## src/rtl/alu_pkg.sv

```systemverilog
// ============================================================================
// Module      : alu_pkg
// Description : Shared widths and function-code constants for the ALU slice.
// Revision    : 1.0 - initial release
// ============================================================================
`default_nettype none

package alu_pkg;

    localparam int ALU_WIDTH = 32;
    localparam int SHAMT_W   = 5;

    typedef enum logic [3:0] {
        FN_ADD   = 4'd0,
        FN_SUB   = 4'd1,
        FN_AND   = 4'd2,
        FN_OR    = 4'd3,
        FN_XOR   = 4'd4,
        FN_NOR   = 4'd5,
        FN_NOT   = 4'd6,
        FN_SLL   = 4'd7,
        FN_SRL   = 4'd8,
        FN_SRA   = 4'd9,
        FN_SLLV  = 4'd10,
        FN_SRLV  = 4'd11,
        FN_SRAV  = 4'd12,
        FN_SLT   = 4'd13,
        FN_SLTU  = 4'd14,
        FN_PASSB = 4'd15
    } funct_e;

endpackage

`default_nettype wire

```

## src/rtl/alu_if.sv

```systemverilog
// ============================================================================
// Module      : alu_if
// Description : Operand/result bundle between the capture front end and ALU.
//               Flag signals exist only when ALU_FLAGS_EN is defined.
// Revision    : 1.0 - initial release
// ============================================================================
`default_nettype none

interface alu_if #(
    parameter int WIDTH = alu_pkg::ALU_WIDTH
);
    import alu_pkg::*;

    logic [WIDTH-1:0]   a;
    logic [WIDTH-1:0]   b;
    logic [SHAMT_W-1:0] shamt;
    logic [3:0]         funct;
    logic [WIDTH-1:0]   res;
`ifdef ALU_FLAGS_EN
    logic               zero;
    logic               neg;
    logic               carry;
    logic               ovf;

    modport master (output a, b, shamt, funct, input  res, zero, neg, carry, ovf);
    modport slave  (input  a, b, shamt, funct, output res, zero, neg, carry, ovf);
`else
    modport master (output a, b, shamt, funct, input  res);
    modport slave  (input  a, b, shamt, funct, output res);
`endif

endinterface

`default_nettype wire

```

## src/rtl/alu_shifter.sv

```systemverilog
// ============================================================================
// Module      : alu_shifter
// Description : Combinational logarithmic barrel shifter (dir=1 shifts left).
// Revision    : 1.0 - initial release
// ============================================================================
`default_nettype none

module alu_shifter #(
    parameter int WIDTH   = 32,
    parameter int SHAMT_W = 5
) (
    input  wire logic [WIDTH-1:0]   data,
    input  wire logic [SHAMT_W-1:0] amount,
    input  wire logic               dir,
    input  wire logic               arith,
    output logic      [WIDTH-1:0]   result
);

    logic [WIDTH-1:0] w_stage [0:SHAMT_W];
    logic             w_fill;

    assign w_fill     = arith & data[WIDTH-1];
    assign w_stage[0] = data;

    // Stage k conditionally shifts by 2**k, selected by amount[k].
    for (genvar k = 0; k < SHAMT_W; k++) begin : g_stage
        localparam int SH = 1 << k;
        logic [WIDTH-1:0] w_left;
        logic [WIDTH-1:0] w_right;

        assign w_left         = {w_stage[k][WIDTH-1-SH:0], {SH{1'b0}}};
        assign w_right        = {{SH{w_fill}}, w_stage[k][WIDTH-1:SH]};
        assign w_stage[k+1]   = amount[k] ? (dir ? w_left : w_right) : w_stage[k];
    end

    assign result = w_stage[SHAMT_W];

endmodule

`default_nettype wire

```

## src/rtl/alu.sv

```systemverilog
// ============================================================================
// Module      : alu
// Description : 32-bit signed ALU with registered result, one-cycle latency.
//               Define ALU_FLAGS_EN to add registered zero/neg/carry/ovf flags.
// Revision    : 1.0 - initial release
// ============================================================================
`default_nettype none

module alu
    import alu_pkg::*;
#(
    parameter int WIDTH = ALU_WIDTH
) (
    input  wire logic clk,
    input  wire logic rst,
    alu_if.slave      bus
);

    localparam int c_msb = WIDTH - 1;

    logic               w_sub;
    logic [WIDTH-1:0]   w_b_op;
    logic [WIDTH:0]     w_sum_full;
    logic [WIDTH-1:0]   w_sum;
    logic               w_cout;
    logic               w_ovf;
    logic               w_slt;
    logic               w_sltu;
    logic               w_var_shift;
    logic               w_left;
    logic               w_arith;
    logic [SHAMT_W-1:0] w_amount;
    logic [WIDTH-1:0]   w_shift;
    logic [WIDTH-1:0]   w_res_next;
    logic [WIDTH-1:0]   r_res;

    // One adder serves ADD, SUB and both compares: subtract = invert b, carry-in 1.
    assign w_sub      = (bus.funct != FN_ADD);
    assign w_b_op     = bus.b ^ {WIDTH{w_sub}};
    assign w_sum_full = {1'b0, bus.a} + {1'b0, w_b_op} + {{WIDTH{1'b0}}, w_sub};
    assign w_sum      = w_sum_full[WIDTH-1:0];
    assign w_cout     = w_sum_full[WIDTH];
    assign w_ovf      = (bus.a[c_msb] == w_b_op[c_msb]) && (w_sum[c_msb] != bus.a[c_msb]);
    assign w_slt      = w_sum[c_msb] ^ w_ovf;
    assign w_sltu     = ~w_cout;

    assign w_var_shift = (bus.funct == FN_SLLV) || (bus.funct == FN_SRLV) || (bus.funct == FN_SRAV);
    assign w_left      = (bus.funct == FN_SLL)  || (bus.funct == FN_SLLV);
    assign w_arith     = (bus.funct == FN_SRA)  || (bus.funct == FN_SRAV);
    assign w_amount    = w_var_shift ? bus.b[SHAMT_W-1:0] : bus.shamt;

    alu_shifter #(
        .WIDTH   (WIDTH),
        .SHAMT_W (SHAMT_W)
    ) u_shifter (
        .data   (bus.a),
        .amount (w_amount),
        .dir    (w_left),
        .arith  (w_arith),
        .result (w_shift)
    );

    always_comb begin
        w_res_next = '0;
        case (bus.funct)
            FN_ADD, FN_SUB:                   w_res_next = w_sum;
            FN_AND:                           w_res_next = bus.a & bus.b;
            FN_OR:                            w_res_next = bus.a | bus.b;
            FN_XOR:                           w_res_next = bus.a ^ bus.b;
            FN_NOR:                           w_res_next = ~(bus.a | bus.b);
            FN_NOT:                           w_res_next = ~bus.a;
            FN_SLL, FN_SRL, FN_SRA,
            FN_SLLV, FN_SRLV, FN_SRAV:        w_res_next = w_shift;
            FN_SLT:                           w_res_next = {{(WIDTH-1){1'b0}}, w_slt};
            FN_SLTU:                          w_res_next = {{(WIDTH-1){1'b0}}, w_sltu};
            FN_PASSB:                         w_res_next = bus.b;
            default:                          w_res_next = '0;
        endcase
    end

    always_ff @(posedge clk) begin
        if (rst) begin
            r_res <= '0;
        end else begin
            r_res <= w_res_next;
        end
    end

    assign bus.res = r_res;

`ifdef ALU_FLAGS_EN
    logic w_is_addsub;
    logic r_zero;
    logic r_neg;
    logic r_carry;
    logic r_ovf;

    assign w_is_addsub = (bus.funct == FN_ADD) || (bus.funct == FN_SUB);

    always_ff @(posedge clk) begin
        if (rst) begin
            r_zero  <= 1'b0;
            r_neg   <= 1'b0;
            r_carry <= 1'b0;
            r_ovf   <= 1'b0;
        end else begin
            r_zero  <= (w_res_next == '0);
            r_neg   <= w_res_next[c_msb];
            r_carry <= w_is_addsub & w_cout;
            r_ovf   <= w_is_addsub & w_ovf;
        end
    end

    assign bus.zero  = r_zero;
    assign bus.neg   = r_neg;
    assign bus.carry = r_carry;
    assign bus.ovf   = r_ovf;
`endif

endmodule

`default_nettype wire

```

## src/flat_wrapper.sv

```systemverilog
// flat-port wrapper written by rule: the top's interface ports become plain ports
module alu_flat import alu_pkg::*;
#(
    parameter int WIDTH = ALU_WIDTH
)
  (clk, rst, bus_a, bus_b, bus_shamt, bus_funct, bus_res);
  alu_if #(.WIDTH(WIDTH)) bus_i ();
  input  wire logic clk;
  input  wire logic rst;
  input wire logic [$bits(bus_i.a)-1:0] bus_a;
  input wire logic [$bits(bus_i.b)-1:0] bus_b;
  input wire logic [$bits(bus_i.shamt)-1:0] bus_shamt;
  input wire logic [$bits(bus_i.funct)-1:0] bus_funct;
  output wire logic [$bits(bus_i.res)-1:0] bus_res;
  assign bus_i.a = bus_a;
  assign bus_i.b = bus_b;
  assign bus_i.shamt = bus_shamt;
  assign bus_i.funct = bus_funct;
  assign bus_res = bus_i.res;
  alu #(.WIDTH(WIDTH)) u_core (.clk(clk), .rst(rst), .bus(bus_i));
endmodule
```

## config.mk

```make
export PLATFORM = ihp-sg13g2
export DESIGN_NAME = alu_flat
export DESIGN_NICKNAME = d
export VERILOG_FILES = /design/src/rtl/alu_pkg.sv /design/src/rtl/alu_if.sv /design/src/rtl/alu_shifter.sv /design/src/rtl/alu.sv /design/src/flat_wrapper.sv
export SDC_FILE = /design/constraint.sdc
export NUM_CORES = 1
export LEC_CHECK = 0
export BUFFER_PORTS_ARGS = -buffer_cell sg13g2_buf_2
export CAP_MARGIN = 30
export CORE_MARGIN = 18
export CORE_UTILIZATION = 50
export DETAILED_ROUTE_END_ITERATION = 10
export GPL_TIMING_DRIVEN = 0
export PLACE_DENSITY = 0.75
export REMOVE_ABC_BUFFERS = 1
export SETUP_SLACK_MARGIN = 0.1
export SYNTH_ARGS = -nofsm -noshare
export SYNTH_HDL_FRONTEND = slang
export SYNTH_HIERARCHICAL = 1
export SYNTH_SLANG_ARGS = --single-unit
```

## constraint.sdc

```tcl
create_clock -name clk -period 3.5 [get_ports clk]
set_clock_uncertainty 0.05 [all_clocks]
set_input_delay 0.175 -clock clk [delete_from_list [all_inputs] [get_ports clk]]
set_output_delay 0.175 -clock clk [all_outputs]
set_load 0.02 [all_outputs]
```

==> results by group, run 1 <==
Timing
  • Rel. slew slack: roughly four fifths
  • Fmax: 298.9 MHz
  • Max-fanout violation count: 0
  • Hold WS: around 0.30 ns
  • Final setup viols: 0
  • Tmin final: about 3.3 ns
  • Slew @ Worst Pin: 0.4904 ns
  • Max-slew violations: 0
  • Setup TNS: 0 ns
  • Period utilization: a little over nine tenths
  • Final Hold Vio Count: 0
  • RSZ-0062 raised after global routing: yes

Clock network
  • Clock tree buffer depth: 2
  • H-tree Lvls: 3
  • Number of CTS-inserted buffers: 9
  • CTS sink count: 32
  • Clock slew at reported path FFs: roughly 0.030 ns
  • Clock root buffer: buf_8
  • CTS tree: done

Global route
  • Gr busiest metal: Metal2
  • GRT Total Usage: about 15%
  • GRT Metal3 Usage: 24.29%
  • Overflow after GRT: 0
  • First-pass GRT wire length: approximately 100 mm
  • Maximum number of pins on one net before global-route repair: 9
  • Metal4 Resource Use GR: 2.875%
  • Antenna violations before repair: 0
  • Vias in the first global route: between 10000 and 15000
  • Grt Metal2 use: between 30% and 40%

Floorplan
  • Die height: about 240 um
  • Die W: ~240 um
  • Core area: about 40000 um2
  • I/O Pins: about 110
  • Std-Cell Rows: 53
  • Starting Density: between 50 and 60%
  • Die area: 56370 um2
  • Tap cells: 0

Setup path
  • Critical Path Fanout Max: 8
  • WS Path Type: input port to flip-flop
  • Critical path's largest stage delay: about 0.28 ns
  • Crit path depth: 26
  • WP data required: about 3.5 ns
  • Worst setup path startpoint: bus_funct[1]
  • Slowest cell on crit path: a221oi_1
  • Crit path launch type: input port
  • CP bufs+invs: 13
  • Crit path capture: u_core/bus.res[24]
  • Critical Path End Type: flip-flop
  • Top cell family by delay on the critical path: buffers and inverters
  • Worst endpoint data arrival time: approximately 3.4 ns

Drt
  • Post-route ant nets: 0
  • DR vias: 16010
  • Iteration-0 DRC Markers: 1970
  • Drt pass-1 iters: 5
  • WL Metal3: 29.54 mm
  • Routed length per instance: approximately 31 um
  • Final wirelength: 68.29 mm
  • Metal2 WL: between 20 and 30 mm
  • DRC violation count after routing: 0
  • Metal4 WL: 11.31 mm
  • Vias/cell: approximately 7.4

Cells and area
  • Layout cell share with drive strength beyond 1: between 10% and 20%
  • Fin nets: between 2000 and 2500
  • Antenna cells: 0
  • Post-route cell area: about 23000 um2
  • Area delta synth->final: 13.77%
  • Max reg flops: 32

Logic synthesis
  • Avg Cell Area, Syn: between 10 and 15 um2
  • Post-synthesis sequential area ratio: approximately 7.7%
  • Synth Warn #: 5
  • Synth Register Bits: 32
  • Post-Synthesis Cell Area: around 20000 um2
  • Post-Synthesis Cells: roughly 1900
  • Library cells used by synthesis: 36

Power
  • Worst VDD drop: 2.631 mV
  • Lkg Pwr: 1181 nW
  • Final Power: around 2.3 mW
  • Power Dens Cells: around 100 nW/um2

Outcome
  • Status: completed

Place
  • Input/output buffers: around 110
  • Dpl hpwl: approximately 54 mm
  • GPL Wtd Cong: between 0.5 and 0.6
  • Cell Area, Placed: roughly 22000 um2

Hold path
  • Min-delay worst type: input port to flip-flop

Run
  • Max_cap viols: 0
-- through the flow --
step           worst slack [ns]  utilization (%)  instances
6_report                 0.1548            57.28       2175
5_1_grt                 0.04047            57.28       2175
3_3_place_gp             -6.172            48.40       1786
2_1_floorplan            -3.139                -       1680
4_1_cts                  0.1002            55.73       2132
3_5_place_dp             -1.565            53.71       2081
-- worst min-delay path, delay by kind of cell --
family | cells | cell delay (ns)
buffers and inverters | 1 | 0.09
AO/OA/AOI/OAI | 2 | 0.19
-- how the worst min path moves through the flow --
stage,from,end,slack [ns],depth (start not counted)
after floorplan,rst,u_core/bus.res[0],0.18,1
final,bus_b[5],u_core/bus.res[5],0.30,3
after global routing,bus_b[5],u_core/bus.res[5],0.30,3
after CTS,bus_b[5],u_core/bus.res[5],0.28,3
after global placement,u_core/bus.res[19],bus_res[19],0.37,1
after detailed placement,u_core/bus.res[13],bus_res[13],0.37,1
-- cell families (layout without fill, tap and decap cells) --
family	Yosys count	after routing	share of synthesized area (%)
and+or+nand+nor	690	690	28.76
AOI/OAI and AO/OA	619	619	31.02
buffers and inverters	274	545	11.08
muxes	133	133	12.50
xor gates and xnor gates	124	124	8.875
DFF	32	32	7.730
other	1	32	0.03579
-- what timing repair did --
action | 4_1_cts | 5_1_grt
hold buffers | 0 | 0
pin swaps | 24 | 28
setup buffers | 42 | 43
hold endpoints to repair | 0 | 0
endpoints found under the setup margin | 32 | 32
gates resized for setup | 71 | 68
-- per-layer routing --
| layer | vias to the layer above | part of all wire, % |
|---|---|---|
| Metal4 | 102 | 17 |
| Metal5 | - | 1.4 |
| Metal3 | 1522 | 43 |
| Metal1 | 7181 | - |
| Metal2 | 7208 | 39 |
-- placed cells by master (no fill, tap or decap), types with 4 or more instances in the layout --
| cell type | instances |
|---|---|
| xnor2_1 | 108 |
| tiehi | 32 |
| nor2_1 | 193 |
| buf_1 | 284 |
| a22oi_1 | 120 |
| nor3_2 | 4 |
| nand4_1 | 7 |
| nand2_1 | 144 |
| nand3b_1 | 14 |
| o21ai_1 | 243 |
| mux2_1 | 126 |
| nand3_1 | 53 |
| a21oi_1 | 152 |
| nor2_2 | 6 |
| xor2_1 | 16 |
| buf_8 | 19 |
| nand2b_1 | 53 |
| a21oi_2 | 4 |
| dfrbpq_1 | 32 |
| nand2_2 | 4 |
| or4_1 | 7 |
| or2_1 | 31 |
| a21o_1 | 50 |
| nor3_1 | 50 |
| inv_1 | 47 |
| or3_1 | 10 |
| a221oi_1 | 49 |
| buf_4 | 29 |
| and2_1 | 51 |
| nor4_1 | 10 |
| buf_2 | 163 |
| nor4_2 | 6 |
| mux4_1 | 6 |
| nor2b_1 | 41 |
-- layout make-up --
| type | instances | area, um2 |
|---|---|---|
| clock buffer | 9 | 212.3 |
| multi-input combinational | 1566 | 16590 |
| timing repair buffer | 486 | 4197 |
| inverter | 50 | 277.6 |
| fill | 2396 | 17210 |
| sequential | 32 | 1568 |
| tie | 32 | 232.2 |
-- synthesized netlist by cell type --
cell	n	area (um2)
a22oi_1	120	1302
tiehi	1	7.258
or4_1	7	101.6
nor3_1	54	489.9
a221oi_1	49	711.2
nand2b_1	53	480.8
mux4_1	6	228.6
buf_2	27	244.9
buf_4	10	145.2
buf_1	176	1277
a21oi_1	154	1397
buf_16	2	90.72
nor4_1	14	152.4
nand4_1	7	76.20
nor2b_1	43	390.1
and3_1	3	38.10
and2_1	51	462.7
o21ai_1	243	2204
nor2_1	199	1444
dfrbpq_1	32	1568
a21o_1	51	647.7
mux2_2	1	19.96
or2_1	31	281.2
nor2b_2	1	12.70
nor4_2	2	43.55
mux2_1	126	2286
nand2_1	148	1074
or3_1	10	127.0
inv_1	48	261.3
nand3b_1	14	177.8
buf_8	9	212.3
xnor2_1	108	1568
a21oi_2	2	29.03
nand3_1	53	480.8
inv_2	2	14.52
xor2_1	16	232.2
-- where the power goes --
part	switching, mW	internal, mW
Sequential	0.00527	0.544
Combinational	0.879	0.576
Clock	0.118	0.188
No activity file was read; power rests on OpenSTA's default activity.
==> run 2, diff against run 1 <==
CORE_ASPECT_RATIO = 0.6   (was unset)
==> results by group, run 2 (same netlist as run 1, synthesis figures left out) <==
Power
  • Worst VDD drop: roughly 2.3 mV
  • Power Dens Cells: ~100 nW/um2
  • Final Power: between 2 and 2.5 mW
  • Lkg Pwr: between 1000 and 1500 nW

Clock network
  • Clock tree buffer depth: 2
  • CTS sink count: 32
  • Hold-fix buffers at CTS: 0
  • Number of CTS-inserted buffers: 9
  • CTS tree: done
  • Clock slew at reported path FFs: ~0.030 ns
  • H-tree Lvls: 3
  • Clock root buffer: buf_8

Place
  • Place WS: -1.790 ns
  • Input/output buffers: about 110
  • Dpl hpwl: slightly below 60 mm
  • GPL Wtd Cong: about 0.61
  • Cells after DPL: roughly 2100
  • Cell Area, Placed: roughly 22000 um2

Floorplan
  • Std-Cell Rows: 41
  • Tap cells: 0
  • Die W: 296.0 um
  • Core area: just over 40000 um2
  • Starting Density: 50.40%
  • Die height: 192.0 um
  • I/O Pins: ~110
  • Die area: roughly 57000 um2

Setup path
  • WP data required: approximately 3.5 ns
  • CP most frequent cell: buf_4
  • WS Path Type: input port to flip-flop
  • Slowest cell on crit path: a221oi_1
  • Crit path launch type: input port
  • Critical Path End Type: flip-flop
  • Critical Path Fanout Max: 8
  • Critical path's largest stage delay: roughly 0.24 ns
  • Worst endpoint data arrival time: 3.46 ns

Cells and area
  • Final Util: a little under three fifths
  • Most frequent cells in the layout: buf_1, o21ai_1, nor2_1
  • Fin nets: ~2200
  • Post-route cell area: between 20000 and 25000 um2
  • Non-filler cells, final: 2162
  • Antenna cells: 0
  • Area delta synth->final: 13.37%
  • Max reg flops: 32
  • Layout cell share with drive strength beyond 1: between 10% and 20%
  • Fillers: 2420
  • Leading cell type in the layout, fill and taps excluded: buf_1

Drt
  • DRC violation count after routing: 0
  • Iteration-0 DRC Markers: 1715
  • Post-route ant nets: 0
  • Drt pass-1 iters: 5
  • Routed length per instance: approximately 33 um
  • DR vias: 16020
  • Vias/cell: approximately 7.4
  • Final wirelength: between 70 and 80 mm

Global route
  • GRT Total Usage: ~16%
  • First-pass GRT wire length: 105.6 mm
  • Maximum number of pins on one net before global-route repair: 9
  • Antenna violations before repair: 0
  • Vias in the first global route: approximately 15000
  • Overflow after GRT: 0

Timing
  • Setup TNS: 0 ns
  • Tmin final: 3.457 ns
  • Final Hold Vio Count: 0
  • Rel. slew slack: a little over 80%
  • RSZ-0062 raised after global routing: yes
  • Final setup viols: 0
  • Max-fanout violation count: 0
  • Max-slew violations: 0
  • Fmax: between 200 and 300 MHz
  • Slew @ Worst Pin: about 0.47 ns
  • PnR worst setup slack: between 0.04 and 0.05 ns
  • Hold WS: roughly 0.31 ns
  • Period utilization: 98.78%

Outcome
  • Status: completed

Hold path
  • Min-delay worst type: input port to flip-flop

Run
  • Max_cap viols: 0
run 2: where the power goes:
| group | internal (mW) | switching (mW) | total [mW] |
|---|---|---|---|
| Clock | 0.188 | 0.114 | 0.303 |
| Combinational | 0.573 | 0.912 | 1.49 |
| Sequential | 0.544 | 0.00517 | 0.549 |
| Total | 1.31 | 1.03 | 2.34 |
run 2: layer usage:
metal	track usage, %	routed length, um	vias to the layer above	part of all wire (%)
Metal1	-	-	7149	-
Metal2	33.27	26230	7135	36
Metal3	28.01	34250	1487	47
Metal4	1.511	8850	244	12
Metal5	1.596	3043	-	4.2
run 2: critical path, delay by kind of cell:
kind	cells	cell delay, ns
AO/OA/AOI/OAI	9	1.01
buffers and inverters	14	1.64
multiplexers	1	0.14
AND/OR/NAND/NOR	4	0.47
run 2: repair_timing:
item                       in CTS  in global routing
hold endpoints to repair        0                  0
pin swaps                      23                 35
resized for setup              65                 63
setup endpoints to repair      32                 32
setup buffers                  44                 32
run 2: path summary, 6_finish.rpt:
check               startpoint                 end  slack (ns)  cells after the start
setup / recovery  bus_funct[1]   u_core/bus.res[8]        0.04                     28
hold / removal       bus_b[16]  u_core/bus.res[16]        0.31                      5
run 2: layout make-up:
| cell class | instances | area (um2) | share of cell area, % |
|---|---|---|---|
| clock buffer | 9 | 212.3 | 0.9231 |
| inverter | 50 | 275.8 | 1.199 |
| multi-input combinational | 1566 | 16570 | 72.07 |
| sequential | 32 | 1568 | 6.817 |
| tie | 32 | 232.2 | 1.010 |
| timing repair buffer | 473 | 4135 | 17.98 |
==> run 3, diff against run 2 <==
CELL_PAD_IN_SITES_DETAIL_PLACEMENT = 0   (was unset)
CELL_PAD_IN_SITES_GLOBAL_PLACEMENT = 1   (was unset)
CORE_UTILIZATION = 48   (was 50)
PLACE_DENSITY = 0.92   (was 0.75)
==> results by group, run 3 (same netlist as run 1, synthesis figures left out) <==
Setup path
  • Top cell family by delay on the critical path: compound AO/OA/AOI/OAI gates
  • Slowest cell on crit path: o21ai_1
  • Critical Path End Type: flip-flop
  • WS Path Type: input port to flip-flop
  • Critical path's largest stage delay: roughly 0.26 ns
  • Worst path cell trace: buf_2, buf_4, buf_4, or4_1, buf_4, buf_4, buf_4, buf_4, mux2_1, or4_1, a21o_1, a221oi_1, buf_2, nor3_1, o21ai_1, o21ai_1, a21o_1, o21ai_1, xnor2_1, o21ai_1, xnor2_1, o21ai_1
  • Worst setup path startpoint: bus_funct[3]
  • CP bufs+invs: 8
  • WP data required: between 3 and 4 ns
  • Worst endpoint data arrival time: 3.31 ns
  • CP most frequent cell: buf_4
  • Crit path launch type: input port
  • Critical Path Fanout Max: 8

Hold path
  • Hold Startpoint: rst
  • Min-delay worst type: input port to flip-flop

Drt
  • DRC violation count after routing: 0
  • Final wirelength: approximately 73 mm
  • DR vias: approximately 16000
  • Metal2 WL: 26.34 mm
  • Drt pass-1 iters: 5
  • Top layer in use: Metal5
  • WL Metal3: between 30 and 40 mm
  • Routed length per instance: 33.94 um
  • Metal4 WL: 8.545 mm
  • Iteration-0 DRC Markers: around 1800
  • Post-route ant nets: 0
  • Vias/cell: between 7 and 8

Global route
  • Maximum number of pins on one net before global-route repair: 9
  • Overflow after GRT: 0
  • GRT Total Usage: around 16%
  • Antenna violations before repair: 0
  • Vias in the first global route: 14890
  • First-pass GRT wire length: between 100 and 150 mm

Cells and area
  • Fin nets: about 2200
  • Layout cell share with drive strength beyond 1: roughly 11%
  • Leading cell type in the layout, fill and taps excluded: buf_1
  • Fillers: about 2500
  • Area delta synth->final: 13.43%
  • Most frequent cells in the layout: buf_1, o21ai_1, nor2_1
  • Antenna cells: 0
  • Non-filler cells, final: approximately 2200
  • Max reg flops: 32

Clock network
  • Number of CTS-inserted buffers: 9
  • Clock slew at reported path FFs: around 0.030 ns
  • CTS tree: done
  • Clock root buffer: buf_8
  • Clock tree buffer depth: 2
  • CTS sink count: 32
  • H-tree Lvls: 3

Floorplan
  • Std-Cell Rows: 41
  • Starting Density: 49.40%
  • Die area: between 50000 and 60000 um2
  • Tap cells: 0
  • Core area: between 40000 and 50000 um2
  • Die height: around 200 um
  • I/O Pins: between 100 and 150
  • Die W: between 300 and 400 um

Run
  • Max_cap viols: 0

Power
  • Final Power: between 2 and 2.5 mW
  • Psw: approximately 1.0 mW
  • Sw Share: 44.43%
  • Worst VDD drop: around 3.6 mV
  • Internal power: 1.309 mW
  • Sequential power share: around a quarter
  • Comb pwr share: about 64%
  • Lkg Pwr: ~1200 nW
  • Clock network power share: 13.2%
  • Power Dens Cells: between 100 and 150 nW/um2

Timing
  • Fmax: a little under 300 MHz
  • Final setup viols: 0
  • Max-fanout violation count: 0
  • Max-slew violations: 0
  • Tmin final: between 3 and 4 ns
  • Final Hold Vio Count: 0
  • Rel. slew slack: 82.04%
  • RSZ-0062 raised after global routing: no
  • Slew @ Worst Pin: approximately 0.45 ns
  • Period utilization: ~97%

Place
  • Input/output buffers: 106
  • GPL Wtd Cong: ~0.6
  • Cells after DPL: around 2100
  • Dpl hpwl: between 50 and 60 mm

Outcome
  • Status: completed
[run 3: cell count changes in the layout (fill, tap and decap cells not counted), sizes merged]
cell / delta
buf: -5
[run 3: power by group through the flow]
stage	Clock, mW	Sequential [mW]	Combinational (mW)
3_3_place_gp	0	0.552	1.29
4_1_cts	0.318	0.549	1.39
5_1_grt	0.334	0.550	1.57
3_5_place_dp	0	0.553	1.31
2_1_floorplan	0	0.575	0.838
6_report	0.312	0.549	1.50
[run 3: layout make-up]
cell class | instances | area, um2 | share of cell area, %
repair buffers | 468 | 4133 | 17.96
flip-flops and latches | 32 | 1568 | 6.813
multi-input cells | 1566 | 16590 | 72.09
clock buffers | 9 | 212.3 | 0.9226
inverters | 50 | 275.8 | 1.199
tie cells | 32 | 232.2 | 1.009
[run 3: final timing paths]
path                                 end  slack (ns)  cells past startpoint
worst max-delay path  u_core/bus.res[15]        0.12                     22
worst min-delay path  u_core/bus.res[11]        0.22                      3
[run 3: metal layers]
layer	vias up	GRT usage, %
Metal2	7120	31.42
Metal3	1512	28.62
Metal4	224	1.199
Metal1	7145	-
Metal5	-	1.349
[run 3: what timing repair did]
action,in CTS,in global routing
cloned,0,0
resized for setup,74,66
hold buffers,0,0
endpoints found under the setup margin,32,32
setup buffers,49,25
pin swaps,25,29
[run 3: stage by stage]
| step | TNS (ns) | util [%] | cell area, um2 | hold WS (ns) | setup slack [ns] |
|---|---|---|---|---|---|
| 3_3_place_gp | -205.07 | 47.49 | 19500 | 0.3673 | -6.790 |
| 2_1_floorplan | -94.91 | - | 18540 | 0.1777 | -3.139 |
| 6_report | 0 | 56.04 | 23010 | 0.2228 | 0.1166 |
| 5_1_grt | 0 | 56.04 | 23010 | 0.2268 | 0.06351 |
| 3_5_place_dp | -49.49 | 52.62 | 21610 | 0.3670 | -1.676 |
| 4_1_cts | 0 | 54.86 | 22530 | 0.2122 | 0.09177 |
